**src/rtl/rotate_left_seq_pkg.sv**
```systemverilog
// Shared widths, state encoding and helpers
// for the serial rotate-left unit.
package rotate_left_seq_pkg;

  localparam int WIDTH = 16;
  localparam int CNT_W = $clog2(WIDTH);

  typedef enum logic [1:0] {
    ST_IDLE = 2'b00,
    ST_BUSY = 2'b01,
    ST_DONE = 2'b10
  } state_t;

  function automatic logic [WIDTH-1:0] rotl1(
    input logic [WIDTH-1:0] v
  );
    return {v[WIDTH-2:0], v[WIDTH-1]};
  endfunction

endpackage

```
**src/rtl/rotate_left_seq_if.sv**
```systemverilog
// Start/done request bundle between a client
// and the serial rotate-left unit.
interface rotate_left_seq_if;
  import rotate_left_seq_pkg::*;

  logic             start;
  logic [WIDTH-1:0] In;
  logic [CNT_W-1:0] Cnt;
  logic             busy;
  logic             done;
  logic [WIDTH-1:0] Out;

  modport master (
    output start, In, Cnt,
    input  busy, done, Out
  );

  modport slave (
    input  start, In, Cnt,
    output busy, done, Out
  );

endinterface

```
**src/rtl/rotate_left_seq_cnt.sv**
```systemverilog
// Loadable down-counter holding the remaining
// rotate amount; saturates at zero.
module rot_cnt_down #(
  parameter int W = 4
) (
  input  logic         clk,
  input  logic         rst,
  input  logic         i_load,
  input  logic         i_dec,
  input  logic [W-1:0] i_val,
  output logic         o_zero
);

  logic [W-1:0] r_cnt;

  // load wins over decrement; never wraps below 0
  always_ff @(posedge clk) begin
    if (rst)
      r_cnt <= '0;
    else if (i_load)
      r_cnt <= i_val;
    else if (i_dec && r_cnt != '0)
      r_cnt <= r_cnt - W'(1);
  end

  assign o_zero = (r_cnt == '0);

endmodule

```
**src/rtl/rotate_left_seq.sv**
```systemverilog
// Serial rotate-left: one bit per clock under
// a start/done handshake, result held in sreg.
module rotate_left_seq
  import rotate_left_seq_pkg::*;
(
  input logic         clk,
  input logic         rst,
  rotate_left_seq_if.slave bus
);

  state_t           r_state;
  state_t           w_next;
  logic             w_load;
  logic             w_dec;
  logic             w_zero;
  logic [WIDTH-1:0] r_sreg;

  rot_cnt_down #(
    .W (CNT_W)
  ) u_cnt (
    .clk    (clk),
    .rst    (rst),
    .i_load (w_load),
    .i_dec  (w_dec),
    .i_val  (bus.Cnt),
    .o_zero (w_zero)
  );

  // state register
  always_ff @(posedge clk) begin
    if (rst)
      r_state <= ST_IDLE;
    else
      r_state <= w_next;
  end

  // next state, load and rotate strobes
  always_comb begin
    w_next = ST_IDLE;
    w_load = 1'b0;
    w_dec  = 1'b0;
    case (r_state)
      ST_IDLE: begin
        if (bus.start) begin
          w_load = 1'b1;
          w_next = ST_BUSY;
        end
      end
      ST_BUSY: begin
        if (!w_zero) begin
          w_dec  = 1'b1;
          w_next = ST_BUSY;
        end else begin
          w_next = ST_DONE;
        end
      end
      ST_DONE: begin
        if (bus.start) begin
          w_load = 1'b1;
          w_next = ST_BUSY;
        end
      end
      default: w_next = ST_IDLE;
    endcase
  end

  // operand shift register; also the result
  always_ff @(posedge clk) begin
    if (rst)
      r_sreg <= '0;
    else if (w_load)
      r_sreg <= bus.In;
    else if (w_dec)
      r_sreg <= rotl1(r_sreg);
  end

  assign bus.busy = (r_state == ST_BUSY);
  assign bus.done = (r_state == ST_DONE);
  assign bus.Out  = r_sreg;

endmodule

```
**src/flat_wrapper.sv**
```systemverilog
// flat-port wrapper written by rule: the top's interface ports become plain ports
module rotate_left_seq_flat import rotate_left_seq_pkg::*;
  (clk, rst, bus_start, bus_In, bus_Cnt, bus_busy, bus_done, bus_Out);
  rotate_left_seq_if bus_i ();
  input logic clk;
  input logic rst;
  input wire logic [$bits(bus_i.start)-1:0] bus_start;
  input wire logic [$bits(bus_i.In)-1:0] bus_In;
  input wire logic [$bits(bus_i.Cnt)-1:0] bus_Cnt;
  output wire logic [$bits(bus_i.busy)-1:0] bus_busy;
  output wire logic [$bits(bus_i.done)-1:0] bus_done;
  output wire logic [$bits(bus_i.Out)-1:0] bus_Out;
  assign bus_i.start = bus_start;
  assign bus_i.In = bus_In;
  assign bus_i.Cnt = bus_Cnt;
  assign bus_busy = bus_i.busy;
  assign bus_done = bus_i.done;
  assign bus_Out = bus_i.Out;
  rotate_left_seq u_core (.clk(clk), .rst(rst), .bus(bus_i));
endmodule
```
**config.mk**
```make
export PLATFORM = asap7
export DESIGN_NAME = rotate_left_seq_flat
export DESIGN_NICKNAME = d
export VERILOG_FILES = /design/src/rtl/rotate_left_seq_pkg.sv /design/src/rtl/rotate_left_seq_if.sv /design/src/rtl/rotate_left_seq_cnt.sv /design/src/rtl/rotate_left_seq.sv /design/src/flat_wrapper.sv
export SDC_FILE = /design/constraint.sdc
export NUM_CORES = 1
export LEC_CHECK = 0
export BUFFER_PORTS_ARGS = -buffer_cell BUFx2_ASAP7_75t_R
export CORE_MARGIN = 0.75
export CORE_UTILIZATION = 58
export CORNER = WC
export DETAILED_ROUTE_END_ITERATION = 8
export HOLD_SLACK_MARGIN = 6.0
export MAX_ROUTING_LAYER = M5
export PLACE_DENSITY = 0.95
export SKIP_CTS_REPAIR_TIMING = 1
export SYNTH_ARGS = -nofsm -noshare
export SYNTH_HDL_FRONTEND = slang
export SYNTH_HIERARCHICAL = 1
export SYNTH_MINIMUM_KEEP_SIZE = 0
export SYNTH_SLANG_ARGS = --single-unit
```
**constraint.sdc**
```tcl
# times in ps, capacitances in fF
create_clock -name clk -period 1150 [get_ports clk]
set_clock_uncertainty 15 [all_clocks]
set_input_delay 345 -clock clk [delete_from_list [all_inputs] [get_ports clk]]
set_output_delay 345 -clock clk [all_outputs]
set_load 2 [all_outputs]
```
**asap7_excerpts/config.mk**
```make
# Excerpt of asap7/config.mk
# The design's config.mk overrides what is set with ?=.
export DONT_USE_CELLS          = *x1p*_ASAP7* *xp*_ASAP7*
export DONT_USE_CELLS          += SDF* ICG*
export PLACE_DENSITY ?= 0.60
export MIN_ROUTING_LAYER       ?= M2
export MIN_CLK_ROUTING_LAYER   ?= M4
export MAX_ROUTING_LAYER       ?= M7
```
**asap7_excerpts/tech.lef**
```lef
# Excerpt of asap7/lef/asap7_tech_1x_201209.lef
LAYER M2
  TYPE ROUTING ;
  DIRECTION HORIZONTAL ;
  WIDTH 0.018 ;
  PITCH 0.045 0.036 ;
END M2
LAYER M3
  TYPE ROUTING ;
  DIRECTION VERTICAL ;
  PITCH 0.036 ;
  WIDTH 0.018 ;
END M3
LAYER M4
  TYPE ROUTING ;
  DIRECTION HORIZONTAL ;
  PITCH 0.048 ;
  WIDTH 0.024 ;
END M4
LAYER M5
  TYPE ROUTING ;
  DIRECTION VERTICAL ;
  PITCH 0.048 ;
  WIDTH 0.024 ;
END M5
LAYER M6
  TYPE ROUTING ;
  DIRECTION HORIZONTAL ;
  PITCH 0.064 ;
  WIDTH 0.032 ;
END M6
LAYER M7
  TYPE ROUTING ;
  DIRECTION VERTICAL ;
  PITCH 0.064 ;
  WIDTH 0.032 ;
  TYPE ROUTING ;
  DIRECTION VERTICAL ;
END M7
# Excerpt of asap7/lef/asap7sc7p5t_28_R_1x_220121a.lef
SITE asap7sc7p5t
  CLASS CORE ;
  SIZE 0.054 BY 0.270 ;
END asap7sc7p5t
```
**asap7_excerpts/setRC.tcl**
```tcl
# Excerpt of asap7/setRC.tcl
# Resistance in kohm and capacitance in fF, per um of wire. Final timing uses extracted values instead.
set_layer_rc -layer M2 -resistance 4.62311E-02 -capacitance 1.84542E-01
set_layer_rc -layer M3 -resistance 3.63251E-02 -capacitance 1.53955E-01
set_layer_rc -layer M4 -resistance 2.03083E-02 -capacitance 1.89434E-01
set_layer_rc -layer M5 -resistance 1.93005E-02 -capacitance 1.71593E-01
set_layer_rc -layer M6 -resistance 1.18619E-02 -capacitance 1.76146E-01
set_layer_rc -layer M7 -resistance 1.25311E-02 -capacitance 1.47030E-01
set_wire_rc -signal -resistance 3.23151E-02 -capacitance 1.73323E-01
set_wire_rc -clock -resistance 5.13971E-02 -capacitance 1.44549E-01
```
**asap7_excerpts/cells.lib**
```liberty
/* Parts of the Liberty data used for synthesis and timing (excerpt, values as in the source).
   Cells: for some kinds of gate, the type with the most instances after synthesis of run 1. Some
   cells of the worst setup path after layout of run 1 are included. Some of that path's arcs have
   their delay table, in full. Units and nominal conditions, the same in each file, are given once.
   Other cells, attributes and tables are omitted. */
/* asap7/lib/NLDM/asap7sc7p5t_AO_RVT_SS_nldm_211120.lib.gz */
library (asap7sc7p5t_AO_RVT_SS_nldm_211120) {
  delay_model : table_lookup;
  capacitive_load_unit (1,ff);
  leakage_power_unit : "1pW";
  time_unit : "1ps";
  voltage_unit : "1V";
  nom_temperature : 100;
  nom_voltage : 0.63;
  operating_conditions (PVT_0P63V_100C) {
    process : 1;
    temperature : 100;
    voltage : 0.63;
  }
  cell (AO32x1_ASAP7_75t_R) {
    area : 0.11664;
    leakage_power () {
      value : 1602.66;
    }
    pin (Y) {
      direction : output;
      function : "(A1 * A2 * A3) + (B1 * B2)";
    }
    pin (A1) {
      direction : input;
      capacitance : 0.466978;
    }
    pin (A2) {
      direction : input;
      capacitance : 0.382854;
    }
    pin (A3) {
      direction : input;
      capacitance : 0.431154;
    }
    pin (B1) {
      direction : input;
      capacitance : 0.415392;
    }
    pin (B2) {
      direction : input;
      capacitance : 0.373094;
    }
  }
}
/* asap7/lib/NLDM/asap7sc7p5t_INVBUF_RVT_SS_nldm_220122.lib.gz */
library (asap7sc7p5t_INVBUF_RVT_SS_nldm_211120) {
  lu_table_template (delay_template_7x7_x1) {
    variable_1 : input_net_transition;
    variable_2 : total_output_net_capacitance;
  }
  cell (BUFx3_ASAP7_75t_R) {
    area : 0.08748;
    leakage_power () {
      value : 2828.85;
    }
    pin (Y) {
      direction : output;
      function : "A";
    }
    pin (A) {
      direction : input;
      capacitance : 0.587707;
    }
  }
  cell (INVx1_ASAP7_75t_R) {
    area : 0.04374;
    leakage_power () {
      value : 707.158;
    }
    pin (Y) {
      direction : output;
      function : "!A";
    }
    pin (A) {
      direction : input;
      capacitance : 0.578766;
    }
  }
  cell (INVx8_ASAP7_75t_R) {
    area : 0.1458;
    pin (Y) {
      direction : output;
      function : "!A";
      timing () {
        related_pin : "A";
        timing_sense : negative_unate;
        timing_type : combinational;
        cell_fall (delay_template_7x7_x1) {
          index_1 ("5, 10, 20, 40, 80, 160, 320");
          index_2 ("5.76, 11.52, 23.04, 46.08, 92.16, 184.32, 368.64");
          values ( \
            "7.9346, 11.5248, 18.5937, 32.7038, 60.9287, 117.333, 230.154", \
            "9.7883, 13.3494, 20.4674, 34.5804, 62.7505, 119.145, 231.945", \
            "12.9791, 17.1048, 24.2183, 38.408, 66.5793, 122.88, 235.589", \
            "17.3979, 23.2407, 31.9585, 46.1348, 74.0787, 130.355, 242.945", \
            "23.4392, 31.5586, 43.724, 61.371, 89.8217, 145.14, 259.108", \
            "31.3993, 42.6772, 59.5739, 84.6216, 120.11, 177.174, 289.816", \
            "41.92, 57.8494, 81.6795, 116.326, 166.169, 237.992, 352.224" \
          );
        }
      }
    }
    pin (A) {
      direction : input;
      capacitance : 4.27389;
    }
  }
}
/* asap7/lib/NLDM/asap7sc7p5t_SEQ_RVT_SS_nldm_220123.lib */
library (asap7sc7p5t_SEQ_RVT_SS_nldm_220123) {
  lu_table_template (delay_template_7x7) {
    variable_1 : input_net_transition;
    variable_2 : total_output_net_capacitance;
  }
  cell (DFFHQNx1_ASAP7_75t_R) {
    area : 0.2916;
    leakage_power () {
      value : 3148.24;
    }
    pin (QN) {
      direction : output;
      function : "IQN";
    }
    pin (CLK) {
      direction : input;
      capacitance : 0.446638;
    }
    pin (D) {
      direction : input;
      capacitance : 0.524726;
    }
    ff (IQN,IQNN) {
      clocked_on : "CLK";
      next_state : "!D";
    }
  }
  cell (DFFHQNx2_ASAP7_75t_R) {
    area : 0.30618;
    pin (QN) {
      direction : output;
      function : "IQN";
      timing () {
        related_pin : "CLK";
        timing_sense : non_unate;
        timing_type : rising_edge;
        cell_rise (delay_template_7x7) {
          index_1 ("5, 10, 20, 40, 80, 160, 320");
          index_2 ("1.44, 2.88, 5.76, 11.52, 23.04, 46.08, 92.16");
          values ( \
            "78.6896, 87.5683, 101.587, 124.244, 163.483, 238.068, 385.693", \
            "80.509, 89.3779, 103.4, 126.055, 165.297, 239.879, 387.504", \
            "84.1702, 93.0629, 107.081, 129.742, 168.996, 243.565, 391.19", \
            "90.9783, 99.8561, 113.881, 136.535, 175.774, 250.363, 397.988", \
            "101.407, 110.293, 124.314, 146.972, 186.205, 260.792, 408.424", \
            "116.182, 125.067, 139.105, 161.771, 201.016, 275.582, 423.209", \
            "136.863, 145.749, 159.786, 182.452, 221.697, 296.338, 443.947" \
          );
        }
      }
    }
    pin (CLK) {
      direction : input;
      capacitance : 0.44817;
    }
    pin (D) {
      direction : input;
      capacitance : 0.52508;
    }
    ff (IQN,IQNN) {
      clocked_on : "CLK";
      next_state : "!D";
    }
  }
}
/* asap7/lib/NLDM/asap7sc7p5t_SIMPLE_RVT_SS_nldm_211120.lib.gz */
library (asap7sc7p5t_SIMPLE_RVT_SS_nldm_211120) {
  lu_table_template (delay_template_7x7_x1) {
    variable_1 : input_net_transition;
    variable_2 : total_output_net_capacitance;
  }
  cell (AND2x2_ASAP7_75t_R) {
    area : 0.08748;
    pin (Y) {
      direction : output;
      function : "(A * B)";
      timing () {
        related_pin : "A";
        timing_sense : positive_unate;
        timing_type : combinational;
        cell_fall (delay_template_7x7_x1) {
          index_1 ("5, 10, 20, 40, 80, 160, 320");
          index_2 ("1.44, 2.88, 5.76, 11.52, 23.04, 46.08, 92.16");
          values ( \
            "29.7527, 34.4868, 42.5076, 57.0719, 85.2622, 141.189, 252.828", \
            "31.3607, 36.1011, 44.1189, 58.6922, 86.8876, 142.822, 254.451", \
            "34.9035, 39.6551, 47.6741, 62.2518, 90.4581, 146.419, 258.05", \
            "42.3114, 47.0452, 55.0957, 69.66, 97.8873, 153.835, 265.47", \
            "54.4402, 59.4088, 67.629, 82.23, 110.448, 166.352, 277.993", \
            "70.7507, 76.2048, 84.874, 99.809, 128.063, 183.918, 295.538", \
            "92.7815, 98.9218, 108.398, 123.932, 152.463, 208.434, 320.044" \
          );
        }
      }
    }
    pin (A) {
      direction : input;
      capacitance : 0.447496;
    }
    pin (B) {
      direction : input;
      capacitance : 0.490388;
    }
  }
}
```
# The excerpt's cells in the synthesized netlist of run 1
# synth_cells_by_type
cell,count,area_um2
DFFHQNx1,22,6.415
AO32x1,16,1.866
INVx1,16,0.700
BUFx3,11,0.962
AND2x2,4,0.350
INVx8,2,0.292
other types (24),81,11.066
all cells,152,21.651

# Worst setup path after layout of run 1, arc by arc
# Extracted parasitics: loads include the wires, and delays are computed at the effective capacitance, not at the whole load.
# layout_path_start
kind,flip-flop to output port
launch_clock_arrival_ps,70.6
# layout_path_arcs
cell,arc,edge_in_out,wire_delay_in_ps,input_slew_ps,load_fF,cell_delay_ps
DFFHQNx2,CLK->QN,rise->rise,0.0,58.5,23.45,179.0
INVx8,A->Y,rise->fall,5.9,194.6,11.76,46.0
AND2x2,A->Y,fall->fall,0.8,55.2,0.55,44.0
BUFx2,A->Y,fall->fall,0.0,15.2,2.11,33.3
# layout_capture
t_arrival_ps,379.8
t_required_ps,790.0
path_slack_ps,410.2

==> results.py, run 1 <==
metrics = {
    "route": {
        "wl_per_cell_um": 1.66,
        "drc_errors": 0,
        "wl_m2_um": 137,
        "firstDrtPassIters": 4,
        "dr_wl_m4_um": 23,
        "wl_m3_um": 176,
        "viasPerCell": 6.59,
        "drtIter0Drc": 44,
        "ant_nets": 0,
        "routed_wl_um": 354,
        "via_count": 1403,
    },
    "floorplanning": {
        "die_y_um": 7.61,
        "row_count": 22,
        "io_pins": 41,
        "design.core.area_um2": 36.2,
        "start_util": 0.597,
        "chipWidth_um": 7.61,
        "die-area_um2": 57.9,
    },
    "pwr": {
        "ir_worst_vdd_uv": 687,
        "power.leakage_nw": 256,
        "power_density_mw_per_mm2": 2050,
    },
    "synth": {
        "yosys_most_used_dff": "DFFHQNx1",
        "syn_nets": 175,
        "yosys_register_bits": 22,
        "synth_area_leaders": "DFFHQNx1 30%, AO31x2 16%, AO32x1 8.6%",
        "synthXorXnorAreaFrac": 0,
        "synth-simple-area-share": 0.163,
        "yosysSeqAreaShare": 0.296,
        "synth_cell_types": 30,
        "async_flop_share": 0,
        "synth_comb_area_leader": "compound AO/OA/AOI/OAI gates",
        "synth_top_area_share": 0.296,
        "synth-compound-area-share": 0.323,
        "netlist_area_um2": 21.7,
        "avgSynthCellArea_um2": 0.142,
        "yosys_warnings": 34,
        "synthAdderAreaFrac": 0,
        "netlist.top_cell.by_area": "DFFHQNx1",
        "synthCells": 152,
    },
    "critical_path": {
        "worstSetupPathType": "reg -> out",
        "critPathLaunchType": "flip-flop",
        "cp_data_required_time_ps": 790,
        "cp-end-kind": "primary output",
        "crit_arrival_ps": 380,
        "worstPathMaxFanout": 19,
    },
    "timing": {
        "finalHoldViolCount": 0,
        "tns_ps": 0,
        "period_share": 0.643,
        "holdWs_ps": 105,
        "rsz0062_at_grt": "no",
        "fin_crit_ps": 740,
        "clock.fmax_mhz": 1350,
        "setup_viol": 0,
        "slew_headroom": 0.249,
        "fin_ws_ps": 410,
        "finalMaxSlewViolations": 0,
        "worstMarginPinSlew_ps": 240,
    },
    "global_routing": {
        "grt_usage": 0.103,
        "overflow": 0,
        "grt_pass1_wl_um": 592,
        "grt_pass1_vias": 1393,
        "grt_max_degree": 21,
    },
    "clocking": {
        "root_buffer": "BUFx2",
        "cts_tree": "built",
        "clkSinkCount": 22,
        "clock_latency_ps": 71,
        "cts_buffers": 3,
        "htree_levels": 1,
        "clk_pin_slew_ps": 60,
        "clockBufferDepth": 2,
    },
    "cells_and_area": {
        "utilization": 0.633,
        "diodes": 0,
        "nNetsFinal": 193,
        "num-fill-cells": 189,
        "final_common_cell": "BUFx2",
        "area_growth_pct": 5.93,
        "drive_gt1_frac": 0.544,
        "final_cell_mix": "44 x BUFx2, 21 x DFFHQNx1, 16 x INVx1, 16 x AO32x1, 15 x AO31x2",
        "fin_area_um2": 22.9,
    },
    "place": {
        "dp_worst_setup_slack_ps": 503,
        "placed_area_um2": 22.6,
        "numPortBuffers": 40,
        "dp_hpwl_um": 267,
        "place_congestion": 0.551,
    },
    "status": {
        "status": "complete, no violations",
    },
    "min_path": {
        "hold_path_class": "reg -> reg",
    },
    "run": {
        "maxCapViolCount": 0,
    },
}
==> flip-flops by register name, summed over array words and instances, names as in the netlist <==
signal,count
u_core/r_state,2
u_core/u_cnt/r_cnt,4
u_core/bus.Out,16
==> final timing paths <==
kind | from | end | slack (ps) | cells after the start
worst max-delay path | u_core/r_state[1] | bus_done | 410 | 3
worst min-delay path | u_core/bus.Out[6] | u_core/bus.Out[6] | 105 | 2
worst max register to register | u_core/u_cnt/r_cnt[2] | u_core/u_cnt/r_cnt[2] | 582 | 6
worst min register to register | u_core/bus.Out[6] | u_core/bus.Out[6] | 105 | 2
==> metrics by stage <==
| stage | total power, mW | std cells |
|---|---|---|
| 6_report | 0.0469 | 213 |
| 5_1_grt | 0.0484 | 213 |
| 4_1_cts | 0.0469 | 213 |
| 3_5_place_dp | 0.0388 | 209 |
| 3_3_place_gp | 0.0385 | 209 |
| 2_1_floorplan | 0.0395 | 152 |
==> synthesized netlist by cell type, drive strengths merged, types with 3 or more instances <==
cell     n
INV     24
AND3     7
BUF     28
AO31    15
AND2     5
AO32    16
OA21     5
OR4     15
DFFHQN  22
NAND2    3
==> critical path, stage by stage (launching register included) <==
cell      delay, ps
DFFHQNx2        179
INVx8            46
AND2x2           44
BUFx2            33
==> logic make-up after synthesis <==
kind of cell,Yosys count
flip-flops,22
buffers and inverters,52
AO/OA/AOI/OAI,44
AND/OR/NAND/NOR,34
==> metal layers <==
layer | part of all wire | track usage | up-vias
M6 | 0 | - | 0
M3 | 0.50 | 0.161 | 86
M5 | 0.045 | 0.0303 | 0
M2 | 0.39 | 0.174 | 722
M1 | - | - | 571
M4 | 0.065 | 0.0208 | 24
M7 | 0 | - | -
==> area by class of cell <==
cell class / instances / area (µm²) / share of cell area
Inverter: 24 / 1.39 / 0.0604
Clock buffer: 4 / 0.335 / 0.0146
Multi-Input combinational cell: 78 / 10.5 / 0.458
Tap cell: 44 / 1.28 / 0.0559
Sequential cell: 22 / 6.43 / 0.280
Timing Repair Buffer: 41 / 2.99 / 0.130
==> where the power goes <==
group / switching [mW] / total, mW / leakage (nW) / internal, mW
Sequential: 0.00123 / 0.0215 / 61.1 / 0.0202
Combinational: 0.00856 / 0.0166 / 190 / 0.00789
Clock: 0.00545 / 0.00880 / 4.71 / 0.00334
Total: 0.0152 / 0.0469 / 256 / 0.0314
No activity file was read; power rests on OpenSTA's default activity.
==> run 2, diff against run 1 <==
Settings changed: CORE_UTILIZATION 58 to 49, PLACE_DENSITY 0.95 to 0.89.
Clock period 1150 ps to 640 ps, I/O delays scaled along.
==> run 2 against run 1 <==
Power up 77%. Sequential cell count did not move. Register-to-register slack worse by 410 ps. Die area increased by 15%. Worst setup slack worse by 350 ps. Clock-buffer cell count is 1 lower. Critical path depth is the same. Non-clock buffer count up 2. Utilization down 9.0 points. Clock power rose by 63%. Sequential share of layout area decreased by 0.26 points. Combinational power grew 79%. Critical path type unchanged. Largest cell class unchanged. Highest routed layer unchanged.
==> results.py, run 2 (synthesis gave the netlist of run 1 again) <==
metrics = {
    "timing": {
        "slew_headroom": 0.456,
        "tns_ps": 0,
        "finalHoldViolCount": 0,
        "setup_viol": 0,
        "rsz0062_at_grt": "no",
        "period_share": 0.900,
        "worstMarginPinSlew_ps": 174,
        "clock.fmax_mhz": 1740,
        "finalMaxSlewViolations": 0,
        "fin_crit_ps": 576,
    },
    "route": {
        "firstDrtPassIters": 3,
        "ant_nets": 0,
        "via_count": 1408,
        "viasPerCell": 6.43,
        "routed_wl_um": 353,
        "wl_per_cell_um": 1.61,
        "drtIter0Drc": 13,
        "drc_errors": 0,
    },
    "floorplanning": {
        "start_util": 0.507,
        "chipWidth_um": 8.15,
        "design.core.area_um2": 42.7,
        "row_count": 24,
        "die-area_um2": 66.4,
        "io_pins": 41,
        "die_y_um": 8.15,
    },
    "cells_and_area": {
        "nNetsFinal": 195,
        "diodes": 0,
        "num-fill-cells": 214,
        "stdcell_count": 219,
        "largest_reg_flops": 16,
        "final_common_cell": "BUFx2",
        "area_growth_pct": 6.94,
        "final_cell_mix": "46 x BUFx2, 21 x DFFHQNx1, 16 x INVx1, 16 x AO32x1, 15 x AO31x2",
        "drive_gt1_frac": 0.550,
    },
    "clocking": {
        "htree_levels": 1,
        "root_buffer": "BUFx2",
        "clockBufferDepth": 2,
        "cts_buffers": 3,
        "clk_pin_slew_ps": 64,
        "clkSinkCount": 22,
        "cts_tree": "built",
        "clock_latency_ps": 74,
    },
    "critical_path": {
        "cpMaxStageDelayCell": "DFFHQNx1",
        "critPathLaunchType": "flip-flop",
        "cp_slowest_stage_delay_ps": 162,
        "worstPathMaxFanout": 18,
        "cp-end-kind": "primary output",
        "crit_arrival_ps": 369,
        "cp_data_required_time_ps": 433,
        "worstSetupPathType": "reg -> out",
        "worstPathCellList": "INVx8, AND2x4, BUFx2",
    },
    "place": {
        "dp_cells": 215,
        "dp_hpwl_um": 272,
        "place_congestion": 0.549,
        "numPortBuffers": 40,
    },
    "pwr": {
        "power.leakage_nw": 258,
        "power_density_mw_per_mm2": 3580,
        "p_sw_uw": 27.6,
        "ir_worst_vdd_uv": 804,
        "p_sw_frac": 0.333,
        "p_comb_frac": 0.359,
        "p_int_uw": 55.0,
        "p_clk_frac": 0.173,
        "seqPwrFrac": 0.468,
    },
    "global_routing": {
        "grt_pass1_vias": 1392,
        "overflow": 0,
        "grt_pass1_wl_um": 583,
        "grt_usage": 0.0883,
        "grt_max_degree": 20,
    },
    "status": {
        "status": "complete, no violations",
    },
    "run": {
        "maxCapViolCount": 0,
    },
    "min_path": {
        "hold_path_class": "reg -> reg",
    },
}
## run 2: changes by cell type in the layout (fill, tap and decap cells not counted), sizes merged
cell,delta
BUF,+1
INV,+1
## run 2: worst max-delay path: cells and delay by family (launching register included)
kind,cells,cell delay (ps)
DFF,1,162
buffers and inverters,2,86
and+or+nand+nor,1,44
## run 2: cell type report
| type | instances | area, µm² | area share |
|---|---|---|---|
| multi-input combinational | 78 | 10.5 | 0.454 |
| sequential | 22 | 6.43 | 0.278 |
| timing repair buffer | 43 | 3.13 | 0.135 |
| tap | 48 | 1.40 | 0.0605 |
| inverter | 24 | 1.39 | 0.0598 |
| clock buffer | 3 | 0.219 | 0.00945 |
| clock inverter | 1 | 0.0729 | 0.00315 |
## run 2: per-stage QoR
step | total power [mW] | hold slack [ps] | setup slack [ps] | instance area (µm²) | utilization
2_1_floorplan | 0.0707 | 104 | 159 | 21.7 | -
3_3_place_gp | 0.0695 | 103 | 164 | 22.9 | 0.536
3_5_place_dp | 0.0699 | 103 | 160 | 22.9 | 0.536
4_1_cts | 0.0834 | 103 | 63.4 | 23.2 | 0.542
5_1_grt | 0.0859 | 107 | 48.8 | 23.2 | 0.542
6_report | 0.0829 | 104 | 63.7 | 23.2 | 0.542
## run 2: power groups by stage
stage | logic, mW | registers, mW | clock network [mW]
3_5_place_dp | 0.0298 | 0.0402 | 0
6_report | 0.0297 | 0.0388 | 0.0143
5_1_grt | 0.0312 | 0.0391 | 0.0156
4_1_cts | 0.0298 | 0.0388 | 0.0147
3_3_place_gp | 0.0294 | 0.0401 | 0
2_1_floorplan | 0.0314 | 0.0393 | 0
## run 2: worst paths after layout
kind                            cells after the start                  start  slack [ps]               endpoint
worst max-delay path                                3      u_core/r_state[0]          64               bus_busy
worst min-delay path                                2  u_core/u_cnt/r_cnt[2]         104  u_core/u_cnt/r_cnt[3]
worst max register to register                      5      u_core/r_state[1]         169  u_core/u_cnt/r_cnt[2]
worst min register to register                      2  u_core/u_cnt/r_cnt[2]         104  u_core/u_cnt/r_cnt[3]
## run 2: layer usage
metal | wire length, µm | GRT usage | part of all wire | vias to the layer above
M2 | 137 | 0.143 | 0.39 | 724
M4 | 32 | 0.0273 | 0.091 | 22
M5 | 17 | 0.0255 | 0.048 | 0
M7 | 0 | - | 0 | -
M6 | 0 | - | 0 | 0
M3 | 166 | 0.134 | 0.47 | 87
M1 | - | - | - | 575
==> run 3, diff against run 2 <==
Settings changed: PLACE_DENSITY 0.89 to 0.81.
==> run 3 against run 2 <==
Critical path type unchanged. Sequential power about the same. Final area up 0.19%. Largest cell class unchanged. Routed wire length up 5.9%. Highest routed layer unchanged.
==> results.py, run 3 (synthesis gave the netlist of run 1 again) <==
metrics = {
    "timing": {
        "tns_ps": 0,
        "fin_crit_ps": 570,
        "worstMarginPinSlew_ps": 169,
        "period_share": 0.891,
        "setup_viol": 0,
        "finalMaxSlewViolations": 0,
        "rsz0062_at_grt": "no",
        "clock.fmax_mhz": 1750,
        "finalHoldViolCount": 0,
        "slew_headroom": 0.473,
    },
    "route": {
        "wl_m3_um": 175,
        "drtIter0Drc": 30,
        "routed_wl_um": 374,
        "firstDrtPassIters": 4,
        "via_count": 1428,
        "drc_errors": 0,
        "ant_nets": 0,
        "viasPerCell": 6.52,
        "dr_wl_m4_um": 26,
        "wl_per_cell_um": 1.71,
        "wl_m2_um": 156,
    },
    "place": {
        "numPortBuffers": 40,
        "place_congestion": 0.535,
        "placed_area_um2": 22.9,
        "dp_hpwl_um": 286,
    },
    "floorplanning": {
        "io_pins": 41,
        "die-area_um2": 66.4,
        "chipWidth_um": 8.15,
        "start_util": 0.507,
        "design.core.area_um2": 42.7,
        "row_count": 24,
        "die_y_um": 8.15,
    },
    "critical_path": {
        "cp-end-kind": "primary output",
        "r2r_end": "u_core/u_cnt/r_cnt[2]",
        "cp_data_required_time_ps": 433,
        "worstSetupPathType": "reg -> out",
        "crit_start": "u_core/r_state[0]",
        "worstPathMaxFanout": 18,
        "crit_arrival_ps": 363,
        "r2r_slack_ps": 188,
        "r2r-start": "u_core/r_state[1]",
        "critPathCapture": "bus_busy",
        "r2r_cells": 5,
        "critPathLaunchType": "flip-flop",
    },
    "cells_and_area": {
        "num-fill-cells": 231,
        "final_cell_mix": "46 x BUFx2, 21 x DFFHQNx1, 16 x INVx1, 16 x AO32x1, 15 x AO31x2",
        "area_growth_pct": 7.14,
        "utilization": 0.543,
        "largest_reg_flops": 16,
        "fin_area_um2": 23.2,
        "final_common_cell": "BUFx2",
        "diodes": 0,
        "nNetsFinal": 195,
        "multiInputGateArea_um2": 10.5,
        "seqCellArea_um2": 6.43,
        "drive_gt1_frac": 0.550,
    },
    "run": {
        "maxCapViolCount": 0,
    },
    "pwr": {
        "total_power_uw": 84.7,
        "power_density_mw_per_mm2": 3650,
        "power.leakage_nw": 258,
        "ir_worst_vdd_uv": 829,
    },
    "clocking": {
        "cts_tree": "built",
        "cts_buffers": 3,
        "clk_pin_slew_ps": 61,
        "htree_levels": 1,
        "clock_latency_ps": 71,
        "clkSinkCount": 22,
        "root_buffer": "BUFx2",
        "clockBufferDepth": 2,
    },
    "min_path": {
        "hold_path_class": "reg -> reg",
        "min_path_cells": 2,
    },
    "global_routing": {
        "grt_usage": 0.0930,
        "overflow": 0,
        "grt_pass1_wl_um": 623,
        "grt_max_degree": 20,
        "grt_pass1_vias": 1386,
    },
    "status": {
        "status": "complete, no violations",
    },
}
[run 3: cell types whose count changed in the layout (fill, tap and decap cells not counted)]
cell | previous run | this run
BUFx4f | 0 | 1
INVx3 | 2 | 1
[run 3: per-layer routing]
layer,up-vias,part of all wire,global-route usage
M1,575,-,-
M2,746,0.42,0.162
M3,85,0.47,0.143
M4,22,0.070,0.0161
M5,0,0.040,0.0261
M6,0,0,-
M7,-,0,-
[run 3: metrics by stage]
step,std cells,setup WS [ps],hold WS [ps]
after floorplan,152,159,104
after global placement,215,166,104
after detailed placement,215,160,103
after CTS,219,69.7,103
after global routing,219,54.4,106
final,219,70.0,102
[run 3: worst min path at each step]
stage                                     start                     to  slack [ps]
after floorplan           u_core/u_cnt/r_cnt[1]  u_core/u_cnt/r_cnt[1]         104
after global placement        u_core/bus.Out[6]      u_core/bus.Out[6]         104
after detailed placement      u_core/bus.Out[6]      u_core/bus.Out[6]         103
after CTS                     u_core/bus.Out[6]      u_core/bus.Out[6]         103
after global routing          u_core/bus.Out[6]      u_core/bus.Out[6]         106
final                         u_core/bus.Out[6]      u_core/bus.Out[6]         102
[run 3: critical path: stages (launching register included)]
cell      delay [ps]
DFFHQNx1         159
INVx8             53
AND2x4            44
BUFx2             33
[run 3: layout make-up]
class	count	area share
Multi-Input combinational cell	78	0.453
Timing Repair Buffer	43	0.135
Clock buffer	4	0.0145
Tap cell	48	0.0603
Inverter	24	0.0597
Sequential cell	22	0.277
[run 3: power breakdown]
| part | internal (mW) | total (mW) | switching, mW | leakage, nW |
|---|---|---|---|---|
| clock network | 0.00600 | 0.0160 | 0.00997 | 4.71 |
| logic | 0.0143 | 0.0300 | 0.0155 | 193 |
| registers | 0.0363 | 0.0387 | 0.00230 | 61.1 |
